**src/rtl/keycode_event_decoder.sv**
```systemverilog
`default_nettype none
// ============================================================================
// Module      : keycode_event_decoder
// Description : Debounces five USB HID key slots. Each accepted snapshot is
//               compared against the previously committed one, and the
//               resulting press/release events go into a show-ahead FIFO.
//               The decoder also keeps held flags for WASD, arrows and space.
// Revision    : 1.0 - initial release
// ============================================================================
module keycode_event_decoder #(
    parameter int STABLE_CYCLES = 4,
    parameter int FIFO_DEPTH    = 8
) (
    input  logic       clk_clk,
    input  logic       reset_reset_n,
    input  logic [7:0] keycode_in0,
    input  logic [7:0] keycode_in1,
    input  logic [7:0] keycode_in2,
    input  logic [7:0] keycode_in3,
    input  logic [7:0] keycode_in4,
    output logic       evt_valid,
    input  logic       evt_ready,
    output logic [7:0] evt_code,
    output logic       evt_press,
    output logic [8:0] held,
    output logic       overflow,
    input  logic       ovf_clr
);

    localparam int             c_AW     = (FIFO_DEPTH > 1) ? $clog2(FIFO_DEPTH) : 1;
    localparam logic [c_AW:0]  c_DEPTH  = FIFO_DEPTH[c_AW:0];
    localparam logic [7:0]     c_STABLE = STABLE_CYCLES[7:0];
    localparam logic [7:0]     c_ROLLOVER = 8'h01;
    localparam logic [2:0]     c_LAST_SLOT = 3'd4;

    localparam logic [1:0] c_IDLE       = 2'd0;
    localparam logic [1:0] c_SCAN_PRESS = 2'd1;
    localparam logic [1:0] c_SCAN_REL   = 2'd2;
    localparam logic [1:0] c_COMMIT     = 2'd3;

    // Slot 0 sits in the low byte so that w_keys[i] is keycode_in<i>
    logic [4:0][7:0] w_keys;
    assign w_keys = {keycode_in4, keycode_in3, keycode_in2, keycode_in1, keycode_in0};

    logic [4:0][7:0] r_keys_q;
    logic [7:0]      r_stable_cnt;
    logic [1:0]      r_state;
    logic [1:0]      w_state_nxt;
    logic [4:0][7:0] r_snap;
    logic [4:0][7:0] r_prev;
    logic [2:0]      r_idx;
    logic [8:0]      r_held;
    logic            r_overflow;

    logic            w_rollover;
    logic            w_capture;
    logic            w_scan;
    logic            w_commit;
    logic [4:0][7:0] w_cur;
    logic [4:0][7:0] w_oth;
    logic [7:0]      w_code;
    logic            w_in_other;
    logic            w_dup;
    logic            w_push;
    logic            w_push_press;

    logic [8:0]      r_mem [FIFO_DEPTH];
    logic [c_AW-1:0] r_wr_ptr;
    logic [c_AW-1:0] r_rd_ptr;
    logic [c_AW:0]   r_count;
    logic            w_full;
    logic            w_empty;
    logic            w_pop;
    logic            w_wr_en;
    logic            w_drop;
    logic [8:0]      w_head;

    // Maps a snapshot to the held flags, one bit per tracked key code
    function automatic logic [8:0] f_held(input logic [4:0][7:0] keys);
        logic [8:0] m;
        m = '0;
        for (int k = 0; k < 5; k++) begin
            case (keys[k])
                8'h1A:   m[0] = 1'b1;
                8'h04:   m[1] = 1'b1;
                8'h16:   m[2] = 1'b1;
                8'h07:   m[3] = 1'b1;
                8'h52:   m[4] = 1'b1;
                8'h51:   m[5] = 1'b1;
                8'h50:   m[6] = 1'b1;
                8'h4F:   m[7] = 1'b1;
                8'h2C:   m[8] = 1'b1;
                default: ;
            endcase
        end
        return m;
    endfunction

    // A snapshot that reports keyboard rollover is never accepted
    always_comb begin
        w_rollover = 1'b0;
        for (int k = 0; k < 5; k++) begin
            if (r_keys_q[k] == c_ROLLOVER) w_rollover = 1'b1;
        end
    end

    // Input sampler and stability counter; COMMIT restarts the count
    always_ff @(posedge clk_clk or negedge reset_reset_n) begin
        if (!reset_reset_n) begin
            r_keys_q     <= '0;
            r_stable_cnt <= '0;
        end else begin
            r_keys_q <= w_keys;
            if (w_commit || (w_keys != r_keys_q)) begin
                r_stable_cnt <= '0;
            end else if (r_stable_cnt != 8'hFF) begin
                r_stable_cnt <= r_stable_cnt + 8'd1;
            end
        end
    end

    // FSM state register
    always_ff @(posedge clk_clk or negedge reset_reset_n) begin
        if (!reset_reset_n) begin
            r_state <= c_IDLE;
        end else begin
            r_state <= w_state_nxt;
        end
    end

    // FSM next-state and control strobes
    always_comb begin
        w_state_nxt = r_state;
        w_capture   = 1'b0;
        w_scan      = 1'b0;
        w_commit    = 1'b0;
        case (r_state)
            c_IDLE: begin
                if ((r_stable_cnt >= c_STABLE) && (r_keys_q != r_prev) && !w_rollover) begin
                    w_capture   = 1'b1;
                    w_state_nxt = c_SCAN_PRESS;
                end
            end
            c_SCAN_PRESS: begin
                w_scan = 1'b1;
                if (r_idx == c_LAST_SLOT) w_state_nxt = c_SCAN_REL;
            end
            c_SCAN_REL: begin
                w_scan = 1'b1;
                if (r_idx == c_LAST_SLOT) w_state_nxt = c_COMMIT;
            end
            c_COMMIT: begin
                w_commit    = 1'b1;
                w_state_nxt = c_IDLE;
            end
            default: w_state_nxt = c_IDLE;
        endcase
    end

    // Slot examiner: the release pass is the press pass with snap/prev swapped
    always_comb begin
        w_cur      = (r_state == c_SCAN_REL) ? r_prev : r_snap;
        w_oth      = (r_state == c_SCAN_REL) ? r_snap : r_prev;
        w_code     = w_cur[r_idx];
        w_in_other = 1'b0;
        w_dup      = 1'b0;
        for (int j = 0; j < 5; j++) begin
            if (w_oth[j] == w_code) w_in_other = 1'b1;
            if ((3'(j) < r_idx) && (w_cur[j] == w_code)) w_dup = 1'b1;
        end
        w_push       = w_scan && (w_code != 8'h00) && !w_in_other && !w_dup;
        w_push_press = (r_state == c_SCAN_PRESS);
    end

    // Snapshot, slot index, committed snapshot and held flags
    always_ff @(posedge clk_clk or negedge reset_reset_n) begin
        if (!reset_reset_n) begin
            r_snap <= '0;
            r_prev <= '0;
            r_idx  <= '0;
            r_held <= '0;
        end else begin
            if (w_capture) begin
                r_snap <= r_keys_q;
                r_idx  <= '0;
            end else if (w_scan) begin
                r_idx <= (r_idx == c_LAST_SLOT) ? 3'd0 : r_idx + 3'd1;
            end
            if (w_commit) begin
                r_prev <= r_snap;
                r_held <= f_held(r_snap);
            end
        end
    end

    assign w_full  = (r_count == c_DEPTH);
    assign w_empty = (r_count == '0);
    assign w_pop   = !w_empty && evt_ready;
    // A pop in the same cycle frees the slot, so a full FIFO can still accept
    assign w_wr_en = w_push && (!w_full || w_pop);
    assign w_drop  = w_push && w_full && !w_pop;

    // Event storage; contents are only observed while non-empty
    always_ff @(posedge clk_clk) begin
        if (w_wr_en) r_mem[r_wr_ptr] <= {w_push_press, w_code};
    end

    // FIFO pointers and occupancy
    always_ff @(posedge clk_clk or negedge reset_reset_n) begin
        if (!reset_reset_n) begin
            r_wr_ptr <= '0;
            r_rd_ptr <= '0;
            r_count  <= '0;
        end else begin
            if (w_wr_en) r_wr_ptr <= r_wr_ptr + 1'b1;
            if (w_pop)   r_rd_ptr <= r_rd_ptr + 1'b1;
            case ({w_wr_en, w_pop})
                2'b10:   r_count <= r_count + 1'b1;
                2'b01:   r_count <= r_count - 1'b1;
                default: r_count <= r_count;
            endcase
        end
    end

    // Sticky overflow flag; a new drop wins over a simultaneous clear
    always_ff @(posedge clk_clk or negedge reset_reset_n) begin
        if (!reset_reset_n) begin
            r_overflow <= 1'b0;
        end else if (w_drop) begin
            r_overflow <= 1'b1;
        end else if (ovf_clr) begin
            r_overflow <= 1'b0;
        end
    end

    assign w_head    = r_mem[r_rd_ptr];
    assign evt_valid = !w_empty;
    assign evt_code  = w_empty ? 8'h00 : w_head[7:0];
    assign evt_press = !w_empty && w_head[8];
    assign held      = r_held;
    assign overflow  = r_overflow;

endmodule
`default_nettype wire
```
**config.mk**
```make
export PLATFORM = asap7
export DESIGN_NAME = keycode_event_decoder
export DESIGN_NICKNAME = d
export VERILOG_FILES = /design/src/rtl/keycode_event_decoder.sv
export SDC_FILE = /design/constraint.sdc
export NUM_CORES = 1
export LEC_CHECK = 0
export BUFFER_PORTS_ARGS = -buffer_cell BUFx2_ASAP7_75t_R
export CAP_MARGIN = 20
export CORE_MARGIN = 1.5
export CORE_UTILIZATION = 54
export CORNER = TC
export DETAILED_ROUTE_END_ITERATION = 8
export PLACE_DENSITY = 0.73
export RECOVER_POWER = 100
export SETUP_SLACK_MARGIN = 30.0
export SLEW_MARGIN = 10
export SYNTH_ARGS = -nofsm -noshare
export SYNTH_HDL_FRONTEND = slang
export SYNTH_SLANG_ARGS = --single-unit
export TNS_END_PERCENT = 50
```
**constraint.sdc**
```tcl
# times in ps, capacitances in fF
create_clock -name clk_clk -period 604 [get_ports clk_clk]
set_clock_uncertainty 5 [all_clocks]
set_input_delay 30.2 -clock clk_clk [delete_from_list [all_inputs] [get_ports clk_clk]]
set_output_delay 30.2 -clock clk_clk [all_outputs]
set_load 0.5 [all_outputs]
```
==> out/results.tsv, run 1 <==
stage	metric	value	unit
logic_synthesis	yosysSeqAreaShare	0.343	
sta	finalCritPeriodShare	0.982	
worst_setup_path	cp.required	683	ps
worst_setup_path	r2r_start	r_state[1]$_DFFE_PN0P_	
floorplan	dieArea	560	µm²
final_layout	postLayoutCellArea	276	µm²
worst_setup_path	crit_type	flop to flop	
outcome	violations	max-slew violations	
job	cap_violations	0	
sta	hold_viol	0	
final_layout	layout-drive-gt1-share	0.412	
logic_synthesis	syn_area	230	µm²
cts	numCtsBuffers	28	
route	wl_per_cell	3.10	µm
logic_synthesis	synth_top_area_frac	0.252	
sta	max_freq	1690	MHz
route	drc_errors	0	
global_route	grt_pass1_vias	17600	
min_path	hp-class	input pin to asynchronous set/reset pin	
final_layout	area_growth_syn_to_layout	19.9	%
cts	clock-sinks	225	
route	drt_wl_total	7310	µm
logic_synthesis	synth-main-ff-cell	DFFASRHQNx1	
cts	cts_tree	done	
floorplan	die_x	23.7	µm
route	routed-via-count	20400	
sta	rsz0062_at_grt	yes	
route	drt_iter0_drc	823	
logic_synthesis	netlist_instances	1692	
placed_design	place_area	247	µm²
floorplan	core_area	423	µm²
logic_synthesis	yosysWarningCount	1	
logic_synthesis	synthDistinctLibCells	52	
logic_synthesis	synth_common_cells	DFFASRHQNx1 (153), INVx1 (143), OA21x2 (132)	
placed_design	gp_congestion	0.686	
sta	drv_slew	87	
worst_setup_path	cp-startpoint	r_state[1]$_DFFE_PN0P_	
logic_synthesis	synth-async-reset-ratio	0.680	
cts	clk_pin_slew	18	ps
route	drtPass1Iterations	4	
route	vias_per_cell	8.66	
final_layout	nNetsFinal	2230	
cts	htreeDepth	1	
floorplan	num_io_pins	64	
final_layout	n_antenna_cell	0	
global_route	grt_first_pass_wirelength	10500	µm
floorplan	initial_core_util	0.544	
global_route	grt_util_all_layers	0.151	
sta	setup_tns	0	ps
sta	whs	0.747	ps
logic_synthesis	ys_ff_latch	225	
global_route	grt_max_degree	143	
logic_synthesis	synth_most_common_cell	DFFASRHQNx1	
worst_setup_path	crit_end	r_mem[4][4]$_DFFE_PP_	
sta	slew_headroom	-0.285	
pwr	p_leak	276	nW
pwr	p_per_area	3730	mW/mm²
pwr	ir_worst_vdd	5070	µV
sta	setup_viol	0	
worst_setup_path	r2r-end	r_mem[4][4]$_DFFE_PP_	
floorplan	num_rows	76	
placed_design	hpwlAfterDp	5050	µm
worst_setup_path	reg2regPathDepth	15	
worst_setup_path	rrSetupSlack	11	ps
logic_synthesis	synth_area_leaders	DFFASRHQNx1 (25%), DFFHQNx1 (9.1%), OA21x2 (5.8%)	
pwr	power.total	1.03	mW
outcome	outcome	complete, but fails checks	
cts	clockRootBuffer	BUFx4	
sta	worst_pin_slew	411	ps
route	ant_nets	0	
floorplan	die_h	23.7	µm
logic_synthesis	synth_top_cell_by_area	DFFASRHQNx1	
cts	clk_path_buf_depth	3	
placed_design	port_buffers	63	
logic_synthesis	synth.avg_cell_area	0.136	µm²
sta	min_period	593	ps
worst_setup_path	startpoint_type	flop	
worst_setup_path	cp.arrival	673	ps
worst_setup_path	cp_max_fo	33	
global_route	grt-ovfl-total	0	
worst_setup_path	worst_setup_path_end_kind	flop	
cts	clock_latency	111	ps
[flip-flops by register name, summed over array words and instances (netlist names), 4 cells and up]
name	count
r_snap	40
r_stable_cnt	8
r_mem	72
r_prev	40
r_keys_q	40
r_count	4
held	9
[what timing repair did]
action | in CTS | in global routing
setup buffers | 22 | 10
endpoints found under the hold margin | 170 | 1
pin swaps | 18 | 17
hold buffers | 212 | 1
setup endpoints to repair | 60 | 70
resized for setup | 38 | 18
cloned | 10 | 1
[layout by cell type, fill, tap and decap left out, types with 72 or more instances in the layout]
| cell | Yosys | layout |
|---|---|---|
| AND4x1 | 78 | 78 |
| NAND2x1 | 117 | 117 |
| INVx1 | 143 | 142 |
| OA21x2 | 132 | 132 |
| AOI21x1 | 83 | 83 |
| DFFHQNx1 | 72 | 72 |
| DFFASRHQNx1 | 153 | 153 |
| AND3x1 | 115 | 111 |
| TIEHIx1 | 1 | 153 |
| BUFx3 | 19 | 116 |
| AO21x1 | 105 | 104 |
| BUFx2 | 103 | 299 |
[worst max-delay path: stages, from the launching register on]
cell	delay (ps)
DFFASRHQNx1	61
BUFx2	29
INVx4	15
BUFx3	26
AND3x2	23
OA33x2	43
AO21x1	32
BUFx3	26
AO221x1	32
AND5x1	28
AO22x1	26
OR5x2	67
NOR3x2	30
BUFx16f	34
NAND3x1	47
AOI21x1	25
[power breakdown]
part	switching (mW)	internal, mW
registers	0.0167	0.345
clock network	0.167	0.242
logic	0.127	0.132
[stage by stage]
step | worst slack, ps | cells | util
after global routing | 9.02 | 2358 | 0.653
after CTS | 30.3 | 2345 | 0.649
after floorplan | 30.6 | 1844 | -
final | 11.0 | 2358 | 0.653
after detailed placement | 14.6 | 2050 | 0.584
after global placement | 16.9 | 2050 | 0.584
[logic make-up after synthesis]
| family | count (synthesis) | share of synthesized area |
|---|---|---|
| fa+ha+maj | 2 | 0.00146 |
| compound gates | 510 | 0.266 |
| other cells | 1 | 0.000190 |
| simple gates | 590 | 0.253 |
| xor+xnor | 86 | 0.0603 |
| flops | 225 | 0.343 |
| buf+inv | 278 | 0.0766 |
[how the worst min path moves through the flow]
stage	start	to	slack (ps)	cells after the start
2_1_floorplan	reset_reset_n	held[0]$_DFFE_PN0P_	4	0
3_3_place_gp	keycode_in3[1]	r_keys_q[25]$_DFF_PN0_	33	1
3_5_place_dp	keycode_in3[1]	r_keys_q[25]$_DFF_PN0_	33	1
4_1_cts	evt_ready	r_count[3]$_DFFE_PN0P_	0.9	6
5_1_grt	reset_reset_n	r_idx[1]$_DFFE_PN0P_	1	6
6_report	reset_reset_n	r_idx[1]$_DFFE_PN0P_	0.7	6
[cell type report]
type	instances	area [µm²]
clock buffers	49	7.71
clock inverters	2	0.146
fillers	1891	147
inverters	145	6.44
multi-input cells	1189	134
flip-flops and latches	225	79.0
well taps	152	4.43
tie cells	153	6.69
repair buffers	442	37.4
repair inverters	1	0.0729
[layer usage]
layer,up-vias,GRT usage,wire length (µm)
M1,6939,-,-
M3,2226,0.317,3670
M7,-,0,0
M4,327,0.0374,998
M6,0,0,1
M5,2,0.0643,486
M2,10900,0.317,2150
Power figures use the tool's default switching activity.
==> run 2: changes to the inputs <==
--- a/config.mk
+++ b/config.mk
@@ -8,10 +8,9 @@
 export BUFFER_PORTS_ARGS = -buffer_cell BUFx2_ASAP7_75t_R
 export CAP_MARGIN = 20
 export CORE_MARGIN = 1.5
-export CORE_UTILIZATION = 54
+export CORE_UTILIZATION = 40
 export CORNER = TC
 export DETAILED_ROUTE_END_ITERATION = 8
-export PLACE_DENSITY = 0.73
 export RECOVER_POWER = 100
 export SETUP_SLACK_MARGIN = 30.0
 export SLEW_MARGIN = 10
==> run 2 against run 1 <==
  * The run still ends with max-slew violations unresolved
  * First-iteration DRC count shrank 42%
  * Setup slack better by 3.9 ps
  * Routed wire length fell by 0.97%
  * Power down 5.7%
  * Sequential cell count unchanged
  * Register-to-register slack better by 4 ps
  * Design area shrank 1.4%
  * Count of clock-buffer cells in the layout down 28
  * Sequential share of layout area is 0.41 points higher
  * Worst hold slack improved by 5.6 ps
  * Sequential power hardly changed
  * Critical path type unchanged
  * Critical endpoint is now r_mem[5][0]$_DFFE_PP_
==> out/results.tsv, run 2 (same netlist as run 1, synthesis figures left out) <==
stage	metric	value	unit	change
global_route	m4_usage	0.0180		-0.0194
final_layout	utilization	0.478		-0.175
pwr	netSwitchingPower	0.311	mW	about the same
pwr	p_per_area	3570	mW/mm²	-4.4%
worst_setup_path	crit_chain	BUFx6f, BUFx2, BUFx16f, AO21x1, AO33x2, OAI21x1, BUFx6f, XOR2x2, AO21x1, OR4x1, AOI21x1, BUFx3, NOR3x2, BUFx16f, NAND3x2, BUFx2, AOI21x1		
route	ant_nets	0		unchanged
worst_setup_path	cp.required	675	ps	-9 ps
worst_setup_path	reg2regPathDepth	17		+2
cts	numCtsBuffers	15		-46%
outcome	outcome	complete, but fails checks		
cts	htreeDepth	1		unchanged
placed_design	gp_congestion	0.619		-9.8%
sta	finalCritPeriodShare	0.975		-0.00650
min_path	hp-class	input pin to flop		
cts	cts_tree	done		
worst_setup_path	critPathSlowestCell	DFFASRHQNx1		
floorplan	num_io_pins	64		unchanged
sta	hold_viol	0		unchanged
floorplan	num_rows	88		+16%
global_route	grt-ovfl-total	0		unchanged
cts	clk_pin_slew	19	ps	about the same
pwr	clkPwrFrac	0.370		-0.027
floorplan	initial_core_util	0.405		-0.140
route	drt_iter0_drc	480		-42%
route	routed-via-count	19400		-5.2%
pwr	intPower	0.660	mW	-8.2%
worst_setup_path	r2r_start	r_state[0]$_DFFE_PN0P_		
worst_setup_path	cp_max_fo	38		+15%
sta	drv_slew	253		+190%
global_route	grt_first_pass_wirelength	10400	µm	-1.1%
sta	setup_viol	0		unchanged
worst_setup_path	startpoint_type	flop		
worst_setup_path	cp.arrival	660	ps	-13 ps
final_layout	n_antenna_cell	0		unchanged
final_layout	regMostFlops	r_mem		
floorplan	core_area	570	µm²	+35%
cts	clock_latency	90	ps	-21 ps
global_route	grt_pass1_vias	16900		-4.4%
cts	clk_path_buf_depth	3		unchanged
sta	slew_headroom	-0.390		-0.105
final_layout	layout-drive-gt1-share	0.391		-0.0210
global_route	grtUsagem3	0.260		-0.0570
placed_design	port_buffers	63		unchanged
worst_setup_path	cp-startpoint	r_state[0]$_DFFE_PN0P_		
final_layout	area_growth_syn_to_layout	18.2	%	
sta	setup_tns	0	ps	unchanged
worst_setup_path	rrSetupSlack	15	ps	+4 ps
final_layout	layout_commonest_cell	BUFx2		
pwr	p_leak	272	nW	-1.3%
worst_setup_path	r2r-end	r_mem[5][0]$_DFFE_PP_		
sta	worst_pin_slew	445	ps	+33.7 ps
global_route	grtUsagem2	0.246		-0.0714
final_layout	final_cell_mix	BUFx2 (249), DFFASRHQNx1 (153), TIEHIx1 (153)		
global_route	grt_util_all_layers	0.115		-0.0359
pwr	ir_worst_vdd	2280	µV	-55%
floorplan	die_h	27.0	µm	+14%
sta	min_period	589	ps	-3.93 ps
final_layout	largest_reg_flops	72		unchanged
global_route	top_usage_layer	M3		
sta	max_freq	1700	MHz	+0.67%
worst_setup_path	crit_path_max_incr_delay	61	ps	-6 ps
cts	clock-sinks	225		unchanged
outcome	violations	max-slew violations		
floorplan	dieArea	729	µm²	+30%
pwr	seq_power_share	0.373		+0.022
final_layout	fillers	2761		+46%
route	drtPass1Iterations	4		unchanged
worst_setup_path	crit_type	flop to flop		
floorplan	die_x	27.0	µm	+14%
route	vias_per_cell	8.38		-3.3%
worst_setup_path	crit_end	r_mem[5][0]$_DFFE_PP_		
job	cap_violations	0		unchanged
worst_setup_path	worst_setup_path_end_kind	flop		
final_layout	nNetsFinal	2171		-2.6%
placed_design	hpwlAfterDp	5390	µm	+6.8%
route	drc_errors	0		unchanged
pwr	power_frac_comb	0.257		+0.005
pwr	switching_share	0.320		+0.0185
route	drt_wl_total	7240	µm	-0.97%
route	wl_per_cell	3.13	µm	+1.0%
global_route	grt_max_degree	81		-43%
cts	clockRootBuffer	BUFx8		
sta	rsz0062_at_grt	yes		
==> run 2: power by group through the flow <==
stage | registers [mW] | logic, mW | clock network, mW
finish | 0.362 | 0.250 | 0.359
global route | 0.362 | 0.262 | 0.373
floorplan | 0.365 | 0.184 | 0
global placement | 0.371 | 0.229 | 0
CTS | 0.362 | 0.249 | 0.359
detailed placement | 0.371 | 0.230 | 0
==> run 2: worst min-delay path by stage <==
| stage | startpoint | to | cells after the start |
|---|---|---|---|
| final | keycode_in2[3] | r_keys_q[19]$_DFF_PN0_ | 5 |
| after global routing | keycode_in1[5] | r_keys_q[13]$_DFF_PN0_ | 5 |
| after CTS | keycode_in2[3] | r_keys_q[19]$_DFF_PN0_ | 5 |
| after detailed placement | keycode_in2[2] | r_keys_q[18]$_DFF_PN0_ | 1 |
| after global placement | keycode_in2[2] | r_keys_q[18]$_DFF_PN0_ | 1 |
| after floorplan | reset_reset_n | held[0]$_DFFE_PN0P_ | 0 |
==> run 2: worst max-delay path, delay by kind of cell, from the launching register on <==
kind,cells,cell delay [ps]
AO/OA/AOI/OAI,6,160
AND/OR/NAND/NOR,3,97
flip-flops,1,61
buffers and inverters,7,199
XOR/XNOR,1,29
==> run 2: stage by stage <==
step	area [µm²]	instances	total power, mW	hold WS (ps)	setup slack [ps]
floorplan	237	1844	0.548	4.04	30.6
global placement	249	2080	0.600	32.8	15.0
detailed placement	249	2080	0.601	32.7	12.9
CTS	271	2299	0.970	1.65	26.5
global route	272	2311	0.997	3.77	7.13
finish	272	2311	0.971	6.38	14.9
==> run 2: timing repair <==
item / 4_1_cts / 5_1_grt
cloned: 8 / 1
hold buffers: 170 / 0
endpoints found under the setup margin: 65 / 77
setup buffers: 15 / 11
hold endpoints to repair: 115 / 0
pin swaps: 7 / 14
==> run 2: routing by layer <==
metal  wire [µm]  share of wire
M7             0              0
M6             0              0
M5           268          0.037
M4           616          0.085
M3          3860           0.53
M2          2490           0.34
==> run 2: area by class of cell <==
| cell class | count | area, µm² | area share |
|---|---|---|---|
| Clock buffer | 21 | 5.26 | 0.0193 |
| Clock inverter | 5 | 0.758 | 0.00278 |
| Inverter | 145 | 6.43 | 0.0236 |
| Multi-Input combinational cell | 1191 | 134 | 0.493 |
| Sequential cell | 225 | 79.0 | 0.290 |
| Tap cell | 176 | 5.13 | 0.0188 |
| Tie cell | 153 | 6.69 | 0.0246 |
| Timing Repair Buffer | 395 | 34.7 | 0.127 |
==> run 3: changes to the inputs <==
--- a/config.mk
+++ b/config.mk
@@ -5,12 +5,15 @@
 export SDC_FILE = /design/constraint.sdc
 export NUM_CORES = 1
 export LEC_CHECK = 0
+export ABC_AREA = 1
 export BUFFER_PORTS_ARGS = -buffer_cell BUFx2_ASAP7_75t_R
 export CAP_MARGIN = 20
 export CORE_MARGIN = 1.5
-export CORE_UTILIZATION = 40
+export CORE_UTILIZATION = 55
 export CORNER = TC
+export CTS_BUF_LIST = BUFx16f_ASAP7_75t_R
 export DETAILED_ROUTE_END_ITERATION = 8
+export PLACE_DENSITY = 0.74
 export RECOVER_POWER = 100
 export SETUP_SLACK_MARGIN = 30.0
 export SLEW_MARGIN = 10
==> run 3 against run 2 <==
  * Sequential share of layout area decreased by 2.4 points
  * Register-to-register slack improved by 6 ps
  * Largest power group unchanged
  * Synthesized cell count increased by 21%
  * The flow still finishes with violations (max-slew violations)
  * Critical path depth increased by 4
  * Cell count increased by 13%
  * Count of clock-buffer cells in the layout decreased by 6
  * Die area decreased by 17%
  * Combinational power increased by 11%
  * Non-clock buffer count decreased by 67
  * Via count increased by 5.2%
==> out/results.tsv, run 3 <==
stage	metric	value	unit	change
logic_synthesis	ys_ff_latch	225		unchanged
cts	clockRootBuffer	BUFx16f		
floorplan	die_x	24.7	µm	-8.7%
global_route	grt_first_pass_wirelength	10000	µm	-3.4%
worst_setup_path	path_buf_inv	7		unchanged
cts	clk_pin_slew	22	ps	+4 ps
cts	clk_path_buf_depth	3		unchanged
final_layout	nNetsFinal	2486		+15%
route	drt_wl_total	6930	µm	-4.2%
worst_setup_path	critPathTopFamily	simple AND/OR/NAND/NOR gates		
sta	setup_tns	0	ps	unchanged
floorplan	core_area	461	µm²	-19%
route	drt_iter0_drc	418		-13%
job	cap_violations	0		unchanged
sta	setup_viol	0		unchanged
final_layout	largest_reg_flops	72		unchanged
floorplan	num_io_pins	64		unchanged
route	drtPass1Iterations	6		+2
global_route	grtUsagem2	0.309		+0.0635
logic_synthesis	synth_top_area_frac	0.225		-0.0269
pwr	p_leak	280	nW	+3.0%
final_layout	n_antenna_cell	0		unchanged
cts	numCtsBuffers	14		-1
sta	drv_slew	91		-64%
logic_synthesis	synth_most_common_cell	NAND2x1		
floorplan	die_h	24.7	µm	-8.7%
global_route	grt_pass1_vias	17600		+4.3%
cts	clock-sinks	225		unchanged
logic_synthesis	synth_top_cell_by_area	DFFASRHQNx1		
final_layout	utilization	0.645		+0.167
placed_design	port_buffers	63		unchanged
cts	htreeDepth	1		unchanged
sta	finalCritPeriodShare	0.966		-0.00950
floorplan	num_rows	79		-10%
route	routed-via-count	20400		+5.2%
sta	rsz0062_at_grt	no		
worst_setup_path	cp.arrival	644	ps	-15 ps
logic_synthesis	yosysSeqAreaShare	0.306		-0.0367
worst_setup_path	crit_chain	BUFx6f, INVx6, BUFx16f, NOR3x1, OAI21x1, NAND2x1, OAI21x1, NAND2x2, BUFx3, XOR2x2, INVx2, NOR2x1, NAND3x1, NAND2x1, NOR2x2, NAND3x2, INVx5, NAND2x1, BUFx6f, NOR2x1, AO21x1		
global_route	grt_util_all_layers	0.130		+0.0152
logic_synthesis	synth-main-ff-cell	DFFASRHQNx1		
pwr	ir_worst_vdd	4350	µV	+91%
final_layout	layout-drive-gt1-share	0.263		-0.128
final_layout	final_cell_mix	NAND2x1 (260), NOR2x1 (249), INVx1 (246)		
logic_synthesis	yosysWarningCount	1		unchanged
outcome	violations	max-slew violations		
final_layout	postLayoutCellArea	297	µm²	+9.2%
worst_setup_path	crit_type	flop to flop		
global_route	grt-ovfl-total	0		unchanged
worst_setup_path	startpoint_type	flop		
sta	worst_pin_slew	428	ps	-16.4 ps
sta	max_freq	1710	MHz	+0.98%
logic_synthesis	netlist_instances	2042		+21%
floorplan	initial_core_util	0.560		+0.156
logic_synthesis	syn_area	258	µm²	+12%
pwr	p_per_area	3290	mW/mm²	-7.6%
placed_design	place_area	273	µm²	+9.7%
outcome	outcome	complete, but fails checks		
min_path	hp-class	input pin to flop		
sta	hold_viol	0		unchanged
worst_setup_path	critPathSlowestCell	DFFASRHQNx1		
final_layout	layout_commonest_cell	NAND2x1		
logic_synthesis	synth_common_cells	NAND2x1 (270), NOR2x1 (251), INVx1 (245)		
logic_synthesis	synthDistinctLibCells	45		-13%
final_layout	regMostFlops	r_mem		
worst_setup_path	crit_path_max_incr_delay	66	ps	+5 ps
route	m4WireLength	897	µm	+46%
global_route	grt_max_degree	91		+12%
final_layout	fillers	2241		-19%
route	drc_errors	0		unchanged
placed_design	gp_congestion	0.654		+5.5%
cts	clock_latency	76	ps	-14 ps
route	wl_m3	3410	µm	-12%
sta	min_period	583	ps	-5.74 ps
sta	setup_ws	20.6	ps	+5.74 ps
global_route	m4_usage	0.0265		+0.00851
worst_setup_path	cp_max_fo	16		-58%
cts	cts_tree	done		
logic_synthesis	synth-async-reset-ratio	0.680		unchanged
logic_synthesis	synth.avg_cell_area	0.126	µm²	-7.2%
route	vias_per_cell	7.81		-6.7%
global_route	grtUsagem3	0.265		+0.00523
placed_design	place_ws	1.82	ps	-11.1 ps
sta	slew_headroom	-0.338		+0.0514
floorplan	dieArea	608	µm²	-17%
logic_synthesis	synth_area_leaders	DFFASRHQNx1 (22%), NAND2x1 (9.2%), NOR2x1 (8.5%)		
route	ant_nets	0		unchanged
global_route	top_usage_layer	M2		
worst_setup_path	worst_setup_path_end_kind	flop		
route	wl_m2	2370	µm	-4.9%
placed_design	hpwlAfterDp	5280	µm	-2.0%
sta	whs	4.93	ps	-1.45 ps
route	wl_per_cell	2.66	µm	-15%
worst_setup_path	cp.required	665	ps	-10 ps
final_layout	area_growth_syn_to_layout	15.2	%	
worst_setup_path	cp_common_cell	NAND2x1		
==> run 3: final timing paths <==
kind	startpoint	end	slack (ps)	cells after the start
min in group asynchronous	reset_reset_n	r_stable_cnt[0]$_DFFE_PN0P_	65	3
max in group asynchronous	reset_reset_n	r_keys_q[37]$_DFF_PN0_	226	4
setup reg to reg	r_state[0]$_DFFE_PN0P_	r_mem[3][2]$_DFFE_PP_	21	21
setup / recovery	r_state[0]$_DFFE_PN0P_	r_mem[3][2]$_DFFE_PP_	21	21
hold reg to reg	r_mem[5][8]$_DFFE_PP_	r_mem[5][8]$_DFFE_PP_	47	1
hold / removal	keycode_in1[1]	r_keys_q[9]$_DFF_PN0_	5	4
==> run 3: area by class of cell <==
type / instances / area (µm²) / area share
clock inverter: 9 / 0.816 / 0.00275
inverter: 257 / 11.6 / 0.0390
tap: 158 / 4.61 / 0.0155
clock buffer: 15 / 4.81 / 0.0162
sequential: 225 / 79.0 / 0.266
tie: 153 / 6.69 / 0.0225
timing repair buffer: 328 / 28.6 / 0.0964
multi-input combinational: 1462 / 161 / 0.542
==> run 3: metal layers <==
metal	share of wire	vias up
M5	0.034	8
M4	0.13	178
M2	0.34	11100
M7	0.0032	-
M1	-	7346
M6	0.00029	6
M3	0.49	1711
==> run 3: what timing repair did <==
action,4_1_cts,5_1_grt
pin swaps,3,30
setup buffers,6,56
resized for setup,10,45
cloned,0,7
setup endpoints to repair,75,76
hold buffers,127,1
endpoints found under the hold margin,65,1
==> run 3: cell families after synthesis <==
family                     count (synthesis)  synth area share
and+or+nand+nor                          811             0.318
other                                      1          0.000170
buffers and inverters                    356            0.0783
adders and majority gates                  1          0.000791
AOI/OAI and AO/OA                        522             0.219
xor gates and xnor gates                 126            0.0784
DFF                                      225             0.306
==> run 3: through the flow <==
step / instances / power [mW]
6_report: 2607 / 0.979
5_1_grt: 2607 / 1.00
4_1_cts: 2543 / 0.974
3_5_place_dp: 2386 / 0.633
3_3_place_gp: 2386 / 0.631
2_1_floorplan: 2194 / 0.575
==> run 3: where the power goes <==
| group | internal (mW) | switching (mW) | leakage [nW] |
|---|---|---|---|
| Sequential | 0.344 | 0.0189 | 38.7 |
| Combinational | 0.138 | 0.140 | 233 |
| Clock | 0.177 | 0.162 | 8.26 |
==> run 3: tightest hold or removal path: cells and delay by family <==
family,cells,cell delay (ps)
buffers and inverters,4,71
